<file path="src/rtl/mem_ctrl_pkg.sv">
// Shared types and constants for the data-memory access controller.
//   state_t : controller FSM states
//   DATA_W  : address / data / counter width
//   CNT_MAX : saturation value of the performance counters
package mem_ctrl_pkg;

  localparam int unsigned DATA_W = 16;
  localparam logic [DATA_W-1:0] CNT_MAX = 16'hFFFF;

  typedef enum logic [1:0] {
    IDLE   = 2'd0,
    WAIT   = 2'd1,
    HALTED = 2'd2
  } state_t;

endpackage

</file>
<file path="src/rtl/sat_counter16.sv">
// 16-bit up counter that sticks at CNT_MAX.
//   clk   : clock
//   rst   : synchronous active-high clear
//   en    : increment request for this cycle
//   count : registered count value
module sat_counter16
  import mem_ctrl_pkg::*;
(
  input  logic              clk,
  input  logic              rst,
  input  logic              en,
  output logic [DATA_W-1:0] count
);

  always_ff @(posedge clk) begin
    if (rst) begin
      count <= '0;
    end else if (en && (count != CNT_MAX)) begin
      count <= count + DATA_W'(1);
    end
  end

endmodule

</file>
<file path="src/rtl/mem_access_ctrl.sv">
// MEM-stage data-memory access controller. Issues one load/store per access
// to the memory system, freezes the pipeline while the access is outstanding
// or memory is busy, flags misaligned accesses, retires halt, and keeps
// saturating request/hit counters.
//   clk, rst                 : clock, synchronous active-high reset
//   DMemEn, DMemWrite        : EX/MEM access valid, 1=store
//   addr, wdata, halt_in     : EX/MEM address, store data, halt
//   mem_Rd, mem_Wr           : one-cycle request strobes
//   mem_Addr, mem_DataIn     : request address / write data
//   mem_DataOut, mem_Done    : memory read data, access complete
//   mem_Stall, mem_CacheHit  : memory busy, completing access hit
//   rdata                    : load result to MEM/WB
//   stall_pipe               : freeze IF..EX/MEM
//   mem_read_done/write_done : retire strobes
//   dcache_req, dcache_hit   : perf pulses
//   req_count, hit_count     : saturating counters
//   err, dump                : misaligned pulse, halt-retire pulse
module mem_access_ctrl
  import mem_ctrl_pkg::*;
(
  input  logic              clk,
  input  logic              rst,
  input  logic              DMemEn,
  input  logic              DMemWrite,
  input  logic [DATA_W-1:0] addr,
  input  logic [DATA_W-1:0] wdata,
  input  logic              halt_in,
  output logic              mem_Rd,
  output logic              mem_Wr,
  output logic [DATA_W-1:0] mem_Addr,
  output logic [DATA_W-1:0] mem_DataIn,
  input  logic [DATA_W-1:0] mem_DataOut,
  input  logic              mem_Done,
  input  logic              mem_Stall,
  input  logic              mem_CacheHit,
  output logic [DATA_W-1:0] rdata,
  output logic              stall_pipe,
  output logic              mem_read_done,
  output logic              mem_write_done,
  output logic              dcache_req,
  output logic              dcache_hit,
  output logic [DATA_W-1:0] req_count,
  output logic [DATA_W-1:0] hit_count,
  output logic              err,
  output logic              dump
);

  state_t            state;
  state_t            nextState;

  logic [DATA_W-1:0] addrQ;
  logic [DATA_W-1:0] wdataQ;
  logic              writeQ;
  logic              haltQ;
  logic [DATA_W-1:0] rdataQ;
  logic              haltPending;

  logic              issue;
  logic              complete;
  logic              compWrite;
  logic              misaligned;
  logic              stallC;
  logic              dumpC;
  logic              latchEn;
  logic              haltSet;
  logic [DATA_W-1:0] addrC;
  logic [DATA_W-1:0] dataC;

  logic              reqInc;
  logic              hitInc;
  logic [DATA_W-1:0] reqCnt;
  logic [DATA_W-1:0] hitCnt;

  // State register
  always_ff @(posedge clk) begin
    if (rst) begin
      state <= IDLE;
    end else begin
      state <= nextState;
    end
  end

  // Next-state and per-cycle control decode
  always_comb begin
    nextState  = state;
    issue      = 1'b0;
    complete   = 1'b0;
    compWrite  = writeQ;
    misaligned = 1'b0;
    stallC     = 1'b0;
    dumpC      = 1'b0;
    latchEn    = 1'b0;
    haltSet    = 1'b0;
    addrC      = addrQ;
    dataC      = wdataQ;

    case (state)
      IDLE: begin
        if (haltPending) begin
          // Halt that rode along with the previous access retires now
          dumpC     = 1'b1;
          nextState = HALTED;
        end else if (DMemEn) begin
          if (addr[0]) begin
            misaligned = 1'b1;
            haltSet    = halt_in;
          end else if (mem_Stall) begin
            stallC = 1'b1;
          end else begin
            issue     = 1'b1;
            latchEn   = 1'b1;
            addrC     = addr;
            dataC     = wdata;
            compWrite = DMemWrite;
            if (mem_Done) begin
              complete = 1'b1;
              haltSet  = halt_in;
            end else begin
              stallC    = 1'b1;
              nextState = WAIT;
            end
          end
        end else if (halt_in) begin
          dumpC     = 1'b1;
          nextState = HALTED;
        end
      end

      WAIT: begin
        if (mem_Done) begin
          complete  = 1'b1;
          haltSet   = haltQ;
          nextState = IDLE;
        end else begin
          stallC = 1'b1;
        end
      end

      HALTED: begin
        stallC = 1'b1;
      end

      default: begin
        nextState = IDLE;
      end
    endcase
  end

  // Access latches, load-result holding register and deferred halt
  always_ff @(posedge clk) begin
    if (rst) begin
      addrQ       <= '0;
      wdataQ      <= '0;
      writeQ      <= 1'b0;
      haltQ       <= 1'b0;
      rdataQ      <= '0;
      haltPending <= 1'b0;
    end else begin
      if (latchEn) begin
        addrQ  <= addr;
        wdataQ <= wdata;
        writeQ <= DMemWrite;
        haltQ  <= halt_in;
      end
      if (complete) begin
        rdataQ <= mem_DataOut;
      end
      haltPending <= haltSet;
    end
  end

  // Same-cycle outputs; all forced to reset values while rst is high
  assign mem_Rd         = ~rst & issue & ~DMemWrite;
  assign mem_Wr         = ~rst & issue & DMemWrite;
  assign mem_Addr       = rst ? '0 : addrC;
  assign mem_DataIn     = rst ? '0 : dataC;
  assign rdata          = rst ? '0 : (complete ? mem_DataOut : rdataQ);
  assign stall_pipe     = ~rst & stallC;
  assign mem_read_done  = ~rst & complete & ~compWrite;
  assign mem_write_done = ~rst & complete & compWrite;
  assign dcache_req     = ~rst & issue;
  assign dcache_hit     = ~rst & complete & mem_CacheHit;
  assign err            = ~rst & misaligned;
  assign dump           = ~rst & dumpC;

  assign reqInc = dcache_req;
  assign hitInc = dcache_hit;

  sat_counter16 uReqCounter (
    .clk   (clk),
    .rst   (rst),
    .en    (reqInc),
    .count (reqCnt)
  );

  sat_counter16 uHitCounter (
    .clk   (clk),
    .rst   (rst),
    .en    (hitInc),
    .count (hitCnt)
  );

  assign req_count = rst ? '0 : reqCnt;
  assign hit_count = rst ? '0 : hitCnt;

endmodule
</file>
<file path="config.mk">
export PLATFORM = ihp-sg13g2
export DESIGN_NAME = mem_access_ctrl
export DESIGN_NICKNAME = d
export VERILOG_FILES = /design/src/rtl/mem_ctrl_pkg.sv /design/src/rtl/sat_counter16.sv /design/src/rtl/mem_access_ctrl.sv
export SDC_FILE = /design/constraint.sdc
export NUM_CORES = 1
export LEC_CHECK = 0
export ABC_AREA = 0
export BUFFER_PORTS_ARGS = -buffer_cell sg13g2_buf_2
export CAP_MARGIN = 20
export CORE_MARGIN = 20
export CORE_UTILIZATION = 30
export DETAILED_ROUTE_END_ITERATION = 12
export GPL_ROUTABILITY_DRIVEN = 0
export SKIP_LAST_GASP = 1
export SLEW_MARGIN = 20
export SYNTH_ARGS = -nofsm -noshare
export SYNTH_HDL_FRONTEND = slang
export SYNTH_SLANG_ARGS = --single-unit
export TNS_END_PERCENT = 1
</file>
<file path="constraint.sdc">
create_clock -name clk -period 3.6 [get_ports clk]
set_clock_uncertainty 0.15 [all_clocks]
set_input_delay 0.18 -clock clk [delete_from_list [all_inputs] [get_ports clk]]
set_output_delay 0.18 -clock clk [all_outputs]
set_load 0.01 [all_outputs]
</file>
==> summary.md, run 1 <==
| Metric | Value |
|---|---|
| CP Launch Type | `input pin` |
| Crit-path cells | `dlygate4sd3_1 > buf_2 > buf_1 > buf_1 > buf_1 > buf_1 > buf_1 > buf_1 > buf_1 > a21oi_1 > buf_2` |
| Synth unique cells | `33` |
| Reg-to-Reg End | `rdataQ[8]` |
| Cell internal pwr | `2.05 mW` |
| Max-fanout violation count | `1` |
| TAP cells | `0` |
| Hold Startpoint | `mem_CacheHit` |
| VDD IR max | `0.00293 V` |
| Worst slew pin tran | `0.420 ns` |
| Buf/Inv on CP | `10` |
| Clk buf depth | `2` |
| DR WL Metal3 | `8350 um` |
| Total CTS buffers | `17` |
| First-pass GRT wire length | `28,500 um` |
| Worst path slowest cell | `dlygate4sd3_1` |
| Port bufs | `144` |
| Simple logic cell fraction of the synthesized area | `0.261` |
| Total Power | `2.43 mW` |
| Final Setup Violations | `0` |
| Routed len/inst | `22.7 um` |
| Critical path startpoint | `rst` |
| Reg clk slew, reported paths | `0.03 ns` |
| Initial antenna violation count | `0` |
| WS Path Type | `in2out` |
| Share of cells above drive strength 1 | `0.217` |
| Failing checks | `max-fanout violations` |
| Post-synthesis compound-gate area fraction | `0.112` |
| Final hold viol count | `0` |
| Metal2 Wirelength | `9780 um` |
| DR DRC count | `0` |
| Via/cell ratio | `5.08` |
| RSZ-0062 raised after global routing | `no` |
| Post-Syn Area per Cell | `16.0 um2` |
| Die area | `41,200 um2` |
| Register bit total from synthesis | `85` |
| Sequential power share | `0.537` |
| WHS Endpoint | `uHitCounter.count[8]` |
| Metal4 wire len | `154 um` |
| Total GRT Usage | `0.0608` |
| CP Max Fanout | `8` |
| Total of max-cap violations | `0` |
| Clock power share | `0.403` |
| Critical path data arrival time | `1.97 ns` |
| Register area share after synthesis | `0.523` |
| Drt first pass iters | `4` |
| Worst Path Required | `3.27 ns` |
| Worst reg2reg setup slack | `1.88 ns` |
| Max-Slew Margin vs Limit | `0.832` |
| PD cells | `212 nW/um2` |
| Grt total ovfl | `0` |
| Die width | `203 um` |
| Core Area | `25,800 um2` |
| Std cell rows | `42` |
| Final net count | `854` |
| Highest clock rate | `0.435 GHz` |
| # fillers | `1,556` |
| Chip height | `203 um` |
| Final antenna diode count | `0` |
| Yosys warnings | `1` |
| Total Routed Length | `18,300 um` |
| Net load switching power | `386 uW` |
| Reg2reg start | `state[0]` |
| Postcts setup bufs | `0` |
| Xor-xnor portion of the synthesized cell area | `0.0182` |
| Setup TNS | `0 ns` |
| Max Slew Vio Count | `0` |
| Mux cell area share after synthesis | `0.0342` |
| P&R area growth vs syn | `44.2%` |
| Root Buffer | `buf_8` |
| Main combinational cell family by area after synthesis | `simple AND/OR/NAND/NOR gates` |
| Pin count of the biggest net entering global routing | `17` |
| Hold Crit Depth | `5` |
| Vias | `4,099` |
| Switching fraction of total power | `0.159` |
| CP top delay family | `buffers and inverters` |
| Static Leakage | `961 nW` |
| Num ports | `145` |
| Number of DRC markers in iteration 0 | `126` |
| Later-pin clock latency in the skew report | `0.30 ns` |
| Post-route antenna net violation count | `0` |
| Synth Cell Area | `7960 um2` |
| R2r worst-path depth | `7` |
| Clock sinks | `85` |
| HPWL after DPL | `14,300 um` |
| Tmin final | `2.30 ns` |
| Worst path most repeated cell | `buf_1` |
| Vias in the first global route | `4,318` |
| H-tree depth | `4` |
| Crit. End Element | `primary output` |
| CTS tree | `built` |
| Status | `complete, but fails checks` |
| Starting Density | `0.309` |
| Synth Instances | `497` |
| Crit-path max cell delay | `0.35 ns` |
| Share of power burned in combinational logic | `0.060` |
| Worst Hold Class | `in2reg` |
| Period utilisation layout | `0.638` |
## power by group through the flow
stage / registers (mW) / logic, mW / clock network [mW]
floorplan: 1.32 / 0.0637 / 0
global placement: 1.32 / 0.110 / 0
detailed placement: 1.32 / 0.111 / 0
CTS: 1.31 / 0.145 / 1.00
global route: 1.31 / 0.163 / 1.04
finish: 1.31 / 0.146 / 0.982
## worst max-delay path by stage
stage	slack, ns	to	cells after the start
2_1_floorplan	2.27	uReqCounter.count[14]	6
3_3_place_gp	1.69	rdata[6]	9
3_5_place_dp	1.59	rdata[4]	9
4_1_cts	1.32	mem_DataIn[3]	11
5_1_grt	1.16	mem_DataIn[3]	11
6_report	1.30	mem_DataIn[2]	11
## through the flow
| step | cell area (um2) | hold slack (ns) | instances | utilization | setup WS, ns |
|---|---|---|---|---|---|
| after floorplan | 8570 | 0.108 | 581 | - | 2.27 |
| after global routing | 11500 | 0.0627 | 807 | 0.445 | 1.16 |
| after global placement | 9850 | 0.117 | 729 | 0.382 | 1.69 |
| after CTS | 11500 | 0.0326 | 807 | 0.445 | 1.32 |
| final | 11500 | 0.0444 | 807 | 0.445 | 1.30 |
| after detailed placement | 9850 | 0.120 | 729 | 0.382 | 1.59 |
## logic make-up after synthesis
logic type      count (synthesis)
simple gates                  238
compound gates                 95
flops                          85
buf+inv                        53
mux                            15
xor+xnor                       10
other cells                     1
## area by class of cell
cell class	count	area, um2	share of cell area
Sequential cell	85	4160	0.363
Multi-Input combinational cell	358	3380	0.295
Timing Repair Buffer	231	2390	0.208
Clock buffer	17	749	0.0653
Tie cell	85	617	0.0538
Inverter	20	109	0.00949
Clock inverter	11	59.9	0.00522
## flip-flops by register name, summed over array words and instances (netlist names)
register / cells
writeQ: 1
haltPending: 1
wdataQ: 16
rdataQ: 16
uReqCounter.count: 16
uHitCounter.count: 16
haltQ: 1
state: 2
addrQ: 16
## worst register-to-register path: stages, from the launching register on
cell,delay [ns]
dfrbpq_1,0.26
nor2_2,0.12
nand3_1,0.34
a21oi_2,0.17
buf_1,0.18
buf_1,0.19
nand2_1,0.08
a21oi_1,0.10
## cells in the final DEF (no fill, tap or decap)
| cell | n |
|---|---|
| buf_8 | 1 |
| nor3_2 | 1 |
| inv_1 | 31 |
| and3_1 | 7 |
| or2_1 | 2 |
| tiehi | 85 |
| nor2_1 | 36 |
| nand2b_1 | 1 |
| dfrbpq_1 | 85 |
| mux2_1 | 15 |
| xnor2_1 | 9 |
| nand3_1 | 10 |
| nor2b_2 | 1 |
| a21oi_2 | 3 |
| nand2_1 | 111 |
| nand4_1 | 10 |
| xor2_1 | 1 |
| a22oi_1 | 1 |
| a21oi_1 | 85 |
| o21ai_1 | 3 |
| and4_2 | 1 |
| nor2_2 | 2 |
| buf_1 | 37 |
| and4_1 | 6 |
| nor3_1 | 9 |
| a221oi_1 | 1 |
| nor2b_1 | 24 |
| nor4_1 | 4 |
| buf_16 | 16 |
| dlygate4sd3_1 | 50 |
| buf_2 | 144 |
| and2_1 | 7 |
| a21o_1 | 2 |
| nor4_2 | 6 |
## cell usage after synthesis
| cell type | number | area share |
|---|---|---|
| nand2_1 | 111 | 0.10 |
| a21oi_1 | 85 | 0.097 |
| dfrbpq_1 | 85 | 0.52 |
| nor2_1 | 36 | 0.033 |
| nor2b_1 | 24 | 0.027 |
| buf_1 | 20 | 0.018 |
| inv_1 | 20 | 0.014 |
| mux2_1 | 15 | 0.034 |
| nand3_1 | 10 | 0.011 |
| nand4_1 | 10 | 0.014 |
| buf_2 | 9 | 0.010 |
| nor3_1 | 9 | 0.010 |
| xnor2_1 | 9 | 0.016 |
| and2_1 | 7 | 0.0080 |
| and3_1 | 7 | 0.011 |
| and4_1 | 6 | 0.011 |
| nor4_2 | 6 | 0.016 |
| nor4_1 | 4 | 0.0055 |
| a21oi_2 | 3 | 0.0055 |
| buf_4 | 3 | 0.0055 |
| o21ai_1 | 3 | 0.0034 |
| a21o_1 | 2 | 0.0032 |
| nor2_2 | 2 | 0.0027 |
| or2_1 | 2 | 0.0023 |
| a221oi_1 | 1 | 0.0018 |
| a22oi_1 | 1 | 0.0014 |
| and4_2 | 1 | 0.0021 |
| buf_8 | 1 | 0.0030 |
| nand2b_1 | 1 | 0.0011 |
| nor2b_2 | 1 | 0.0016 |
| nor3_2 | 1 | 0.0021 |
| tiehi | 1 | 0.00091 |
| xor2_1 | 1 | 0.0018 |
## routing by layer
layer   up-vias  global-route usage  part of all wire
Metal1     2257                   -                 -
Metal3       22               0.101              0.46
Metal2     1820               0.147              0.53
Metal5        -                   0                 0
Metal4        0                   0            0.0084
## timing repair
| action | in CTS | in global routing |
|---|---|---|
| resized for setup | 0 | 0 |
| hold buffers | 50 | 0 |
| hold endpoints to repair | 50 | 0 |
Note: power is estimated with default switching activity, not from simulation.
==> run 2, diff against run 1 <==
--- a/config.mk
+++ b/config.mk
@@ -5,7 +5,7 @@
 export SDC_FILE = /design/constraint.sdc
 export NUM_CORES = 1
 export LEC_CHECK = 0
-export ABC_AREA = 0
+export ABC_AREA = 1
 export BUFFER_PORTS_ARGS = -buffer_cell sg13g2_buf_2
 export CAP_MARGIN = 20
 export CORE_MARGIN = 20
==> constraint.sdc (replaced) <==
create_clock -name clk -period 2.38 [get_ports clk]
set_clock_uncertainty 0.15 [all_clocks]
set_input_delay 0.119 -clock clk [delete_from_list [all_inputs] [get_ports clk]]
set_output_delay 0.119 -clock clk [all_outputs]
set_load 0.01 [all_outputs]
==> run 2 against run 1 <==
Compared with the run above: core utilization fell by 0.27 points; synthesized area rose by 3.0%; worst hold slack got worse by 0.023 ns; via count rose by 8.0%; cell count rose by 10%; the flow still finishes with violations (max-fanout violations).
==> summary.md, run 2 <==
| Metric | Value |
|---|---|
| Root Buffer | `buf_8` |
| Synth Instances | `564` |
| Worst Path Required | `2.11 ns` |
| Design area | `11,800 um2` |
| Crit-path max cell delay | `0.21 ns` |
| Final net count | `936` |
| Synth top area share | `0.508` |
| Max-fanout violation count | `1` |
| Metal2 Wirelength | `10,300 um` |
| TAP cells | `0` |
| Total GRT Usage | `0.0613` |
| CP Launch Type | `flop` |
| Pin count of the biggest net entering global routing | `17` |
| Std cell rows | `43` |
| Final antenna diode count | `0` |
| Core Area | `26,800 um2` |
| Max Slew Vio Count | `0` |
| Tmin final | `2.23 ns` |
| Num ports | `145` |
| Register bit total from synthesis | `85` |
| P&R area growth vs syn | `44.6%` |
| Metal4 wire len | `298 um` |
| Later-pin clock latency in the skew report | `0.30 ns` |
| Setup TNS | `0 ns` |
| Final Setup Violations | `0` |
| Total Power | `4.08 mW` |
| Failing checks | `max-fanout violations` |
| Clock power share | `0.365` |
| Initial antenna violation count | `0` |
| Synth unique cells | `27` |
| Status | `complete, but fails checks` |
| Predominant post-synthesis flop cell | `dfrbpq_1` |
| Worst path slowest cell | `dfrbpq_1` |
| Crit. End Element | `primary output` |
| Metal2 Usage GRT | `0.154` |
| DR WL Metal3 | `8320 um` |
| Area leader, netlist | `dfrbpq_1` |
| Worst path most repeated cell | `buf_1` |
| Drt first pass iters | `4` |
| First-pass GRT wire length | `29,300 um` |
| Vias in the first global route | `4,516` |
| Clock sinks | `85` |
| Cell internal pwr | `3.32 mW` |
| Grt total ovfl | `0` |
| Metal3 Use GR | `0.0975` |
| Total of max-cap violations | `0` |
| Most crowded layer after global routing | `Metal2` |
| Port bufs | `144` |
| HPWL after DPL | `14,400 um` |
| Critical path data arrival time | `1.96 ns` |
| CP Max Fanout | `6` |
| Worst slew pin tran | `0.286 ns` |
| Placed Area | `10,100 um2` |
| Chip height | `205 um` |
| CTS tree | `built` |
| GR Util Metal4 | `0.000316` |
| Routed len/inst | `21.3 um` |
| Most common cell in the synthesized netlist | `a21oi_1` |
| Reg clk slew, reported paths | `0.03 ns` |
| Share of power burned in combinational logic | `0.118` |
| Post-Syn Area per Cell | `14.5 um2` |
| Switching fraction of total power | `0.186` |
| Net load switching power | `759 uW` |
| Highest clock rate | `0.448 GHz` |
| Commonest non-fill, non-tap cell in the layout | `buf_2` |
| Sequential power share | `0.517` |
| Register area share after synthesis | `0.508` |
| Die width | `205 um` |
| Via/cell ratio | `4.98` |
| Top post-synthesis cells by area | `dfrbpq_1, a21oi_1, o21ai_1` |
| Post-route setup slack | `0.148 ns` |
| Place WS | `0.253 ns` |
| Most frequent cells in the layout | `buf_2, a21oi_1, inv_1` |
| Period utilisation layout | `0.938` |
| Vias | `4,426` |
| Yosys warnings | `1` |
| Worst Hold Class | `in2reg` |
| Die area | `42,100 um2` |
| Number of DRC markers in iteration 0 | `162` |
| Max-Slew Margin vs Limit | `0.886` |
| Final hold viol count | `0` |
| Commonest cells post-synth | `a21oi_1, dfrbpq_1, inv_1, nor2_1, o21ai_1` |
| Synth Cell Area | `8190 um2` |
| WHS | `0.0212 ns` |
| Share of cells above drive strength 1 | `0.205` |
| PD cells | `344 nW/um2` |
| Total Routed Length | `18,900 um` |
| Crit-path cells | `nor2_1 > inv_1 > nor3_2 > nand3b_1 > buf_1 > o21ai_1 > nand2_1 > buf_1 > buf_1 > nor3_1 > buf_2` |
| Clk buf depth | `2` |
| Post-route antenna net violation count | `0` |
| VDD IR max | `0.00436 V` |
| Total CTS buffers | `17` |
| WS Path Type | `reg2out` |
| H-tree depth | `4` |
| Starting Density | `0.306` |
| RSZ-0062 raised after global routing | `yes` |
| DR DRC count | `0` |
| Static Leakage | `999 nW` |
## run 2: per-layer routing
metal	up-vias	part of all wire
Metal5	-	0
Metal3	55	0.44
Metal4	0	0.016
Metal2	1929	0.54
Metal1	2442	-
## run 2: power groups by stage
stage | registers, mW | clock network, mW | logic (mW)
2_1_floorplan | 2.12 | 0 | 0.241
3_3_place_gp | 2.12 | 0 | 0.408
3_5_place_dp | 2.12 | 0 | 0.412
4_1_cts | 2.11 | 1.53 | 0.475
5_1_grt | 2.11 | 1.59 | 0.539
6_report | 2.11 | 1.49 | 0.481
## run 2: stage by stage
stage	utilization	instances
global route	0.443	889
global placement	0.379	804
CTS	0.442	885
floorplan	-	648
finish	0.443	889
detailed placement	0.379	804
## run 2: worst paths after layout
kind                              from                    to  slack (ns)  cells past startpoint
hold reg to reg               addrQ[0]              addrQ[0]        0.14                      1
setup reg to reg  uReqCounter.count[1]  uReqCounter.count[8]        0.23                     12
hold / removal                     rst              addrQ[0]        0.02                      3
setup / recovery              state[1]         mem_read_done        0.15                     11
## run 2: layout make-up
| cell class | instances | area (um2) |
|---|---|---|
| sequential | 85 | 4160 |
| clock buffer | 17 | 749 |
| fill | 1659 | 14900 |
| inverter | 80 | 450 |
| tie | 85 | 617 |
| multi-input combinational | 361 | 3250 |
| clock inverter | 11 | 59.9 |
| timing repair buffer | 250 | 2560 |
## run 2: cell families (layout without fill, tap and decap cells)
logic type | count (synthesis) | count (layout) | share of synthesized area
buffers and inverters | 117 | 358 | 0.0946
AND/OR/NAND/NOR | 187 | 187 | 0.192
XOR/XNOR | 17 | 17 | 0.0301
other | 1 | 85 | 0.000886
flip-flops | 85 | 85 | 0.508
AO/OA/AOI/OAI | 157 | 157 | 0.174
## run 2: critical path, delay by kind of cell (launching register included)
family	cells	cell delay, ns
simple gates	5	0.79
buf+inv	5	0.61
compound gates	1	0.06
flops	1	0.21
## run 2: timing repair
item                                   in CTS  in global routing
hold buffers                               53                  0
endpoints found under the hold margin      51                  0
setup buffers                               0                  4
resized for setup                           0                  2
setup endpoints to repair                   0                 26
==> run 3, diff against run 2 <==
--- a/config.mk
+++ b/config.mk
@@ -8,10 +8,13 @@
 export ABC_AREA = 1
 export BUFFER_PORTS_ARGS = -buffer_cell sg13g2_buf_2
 export CAP_MARGIN = 20
+export CELL_PAD_IN_SITES_DETAIL_PLACEMENT = 1
+export CELL_PAD_IN_SITES_GLOBAL_PLACEMENT = 1
 export CORE_MARGIN = 20
 export CORE_UTILIZATION = 30
 export DETAILED_ROUTE_END_ITERATION = 12
 export GPL_ROUTABILITY_DRIVEN = 0
+export PLACE_DENSITY_LB_ADDON = 0.1
 export SKIP_LAST_GASP = 1
 export SLEW_MARGIN = 20
 export SYNTH_ARGS = -nofsm -noshare
==> run 3 against run 2 <==
Compared with the run above: the flow still finishes with violations (max-fanout violations); largest cell class unchanged; clock power is essentially flat; critical path depth stayed put; sequential cell count unchanged; first-iteration DRC count increased by 21%; setup slack better by 0.0088 ns; largest power group unchanged.
==> summary.md, run 3 (same netlist as run 2, synthesis figures left out) <==
| Metric | Value |
|---|---|
| Clock sinks | `85` |
| Total Power | `4.08 mW` |
| Routed len/inst | `22.8 um` |
| Share of cells above drive strength 1 | `0.209` |
| R2r worst-path depth | `13` |
| Failing checks | `max-fanout violations` |
| # fillers | `1,943` |
| First-pass GRT wire length | `31,300 um` |
| Setup TNS | `0 ns` |
| Inst Count DP | `805` |
| Clk buf depth | `2` |
| Commonest non-fill, non-tap cell in the layout | `buf_2` |
| Net load switching power | `771 uW` |
| Critical path depth in cells | `11` |
| CP Launch Type | `flop` |
| HPWL after DPL | `16,100 um` |
| Drt first pass iters | `4` |
| Share of power burned in combinational logic | `0.119` |
| Final antenna diode count | `0` |
| Fin util | `0.443` |
| Chip height | `205 um` |
| Worst path slowest cell | `dfrbpq_1` |
| Placed Area | `10,200 um2` |
| Max Slew Vio Count | `0` |
| Core Area | `26,800 um2` |
| Max-Slew Margin vs Limit | `0.861` |
| Clock power share | `0.365` |
| Switching fraction of total power | `0.189` |
| DR DRC count | `0` |
| Buf/Inv on CP | `6` |
| Reg-to-Reg End | `uReqCounter.count[5]` |
| Std cell rows | `43` |
| Max-fanout violation count | `1` |
| TAP cells | `0` |
| Die width | `205 um` |
| P&R area growth vs syn | `44.8%` |
| Worst Path Required | `2.11 ns` |
| Die area | `42,100 um2` |
| Worst reg2reg setup slack | `0.22 ns` |
| Number of DRC markers in iteration 0 | `196` |
| Non-filler cells, final | `892` |
| Tmin final | `2.22 ns` |
| CP top delay family | `buffers and inverters` |
| Worst slew pin tran | `0.348 ns` |
| Starting Density | `0.306` |
| Total CTS buffers | `17` |
| Total GRT Usage | `0.0645` |
| Post-route setup slack | `0.157 ns` |
| Crit-path max cell delay | `0.21 ns` |
| Total of max-cap violations | `0` |
| Reg clk slew, reported paths | `0.03 ns` |
| Total Routed Length | `20,300 um` |
| Num ports | `145` |
| Final hold viol count | `0` |
| Highest clock rate | `0.450 GHz` |
| VDD IR max | `0.00424 V` |
| H-tree depth | `4` |
| Port bufs | `144` |
| Status | `complete, but fails checks` |
| Final net count | `939` |
| Place WS | `0.157 ns` |
| Critical path data arrival time | `1.95 ns` |
| Static Leakage | `917 nW` |
| Pin count of the biggest net entering global routing | `17` |
| Via/cell ratio | `4.97` |
| RSZ-0062 raised after global routing | `yes` |
| CTS tree | `built` |
| WS Path Type | `reg2out` |
| Critical path startpoint | `state[1]` |
| Period utilisation layout | `0.934` |
| Cell internal pwr | `3.31 mW` |
| Crit-path cells | `nor2_1 > inv_1 > nor3_2 > nand3b_1 > buf_2 > buf_2 > buf_1 > buf_1 > o21ai_1 > a21oi_1 > buf_2` |
| Worst path most repeated cell | `buf_2` |
| Sequential power share | `0.516` |
| Later-pin clock latency in the skew report | `0.30 ns` |
| Critical Path End | `mem_Addr[3]` |
| PD cells | `344 nW/um2` |
| Grt total ovfl | `0` |
| Vias | `4,431` |
| Post-route antenna net violation count | `0` |
| Reg2reg start | `uReqCounter.count[1]` |
| CP Max Fanout | `8` |
| Crit. End Element | `primary output` |
| Worst Hold Class | `in2reg` |
| WHS | `0.00324 ns` |
| Initial antenna violation count | `0` |
| Vias in the first global route | `4,879` |
| Root Buffer | `buf_8` |
| Most frequent cells in the layout | `buf_2, a21oi_1, inv_1` |
| Design area | `11,900 um2` |
| Final Setup Violations | `0` |
run 3: area by class of cell:
cell class / count / area (um2) / area share
Clock buffer: 17 / 749 / 0.0631
Clock inverter: 11 / 59.9 / 0.00505
Inverter: 80 / 450 / 0.0379
Multi-Input combinational cell: 361 / 3250 / 0.274
Sequential cell: 85 / 4160 / 0.351
Tie cell: 85 / 617 / 0.0520
Timing Repair Buffer: 253 / 2570 / 0.217
run 3: worst min-delay path by stage:
stage,start,endpoint,cells after the start
3_3_place_gp,addrQ[0],addrQ[0],1
3_5_place_dp,addrQ[0],addrQ[0],1
2_1_floorplan,mem_Done,haltPending,2
5_1_grt,DMemWrite,writeQ,5
6_report,DMemWrite,writeQ,5
4_1_cts,addr[0],state[0],4
run 3: repair_timing:
item,in CTS,in global routing
hold endpoints to repair,50,0
gates resized for setup,1,3
endpoints found under the setup margin,5,28
hold buffers,51,0
setup buffers,0,8
pin swaps,1,3
run 3: per-layer routing:
layer	vias to the layer above	wire, um	global-route usage
Metal1	2450	-	-
Metal2	1947	11600	0.166
Metal3	34	8540	0.0993
Metal4	0	210	0
Metal5	-	0	0
run 3: worst reg2reg max path: cells and delay by family (launching register included):
kind	cells	stage delay (ns)
AND/OR/NAND/NOR	10	1.23
buffers and inverters	3	0.44
flip-flops	1	0.23
run 3: power by group through the flow:
stage               sequential [mW]  clock [mW]  combinational [mW]
finish                         2.11        1.49               0.488
global placement               2.12           0               0.414
global route                   2.11        1.59               0.545
CTS                            2.11        1.53               0.478
detailed placement             2.12           0               0.424
floorplan                      2.12           0               0.241
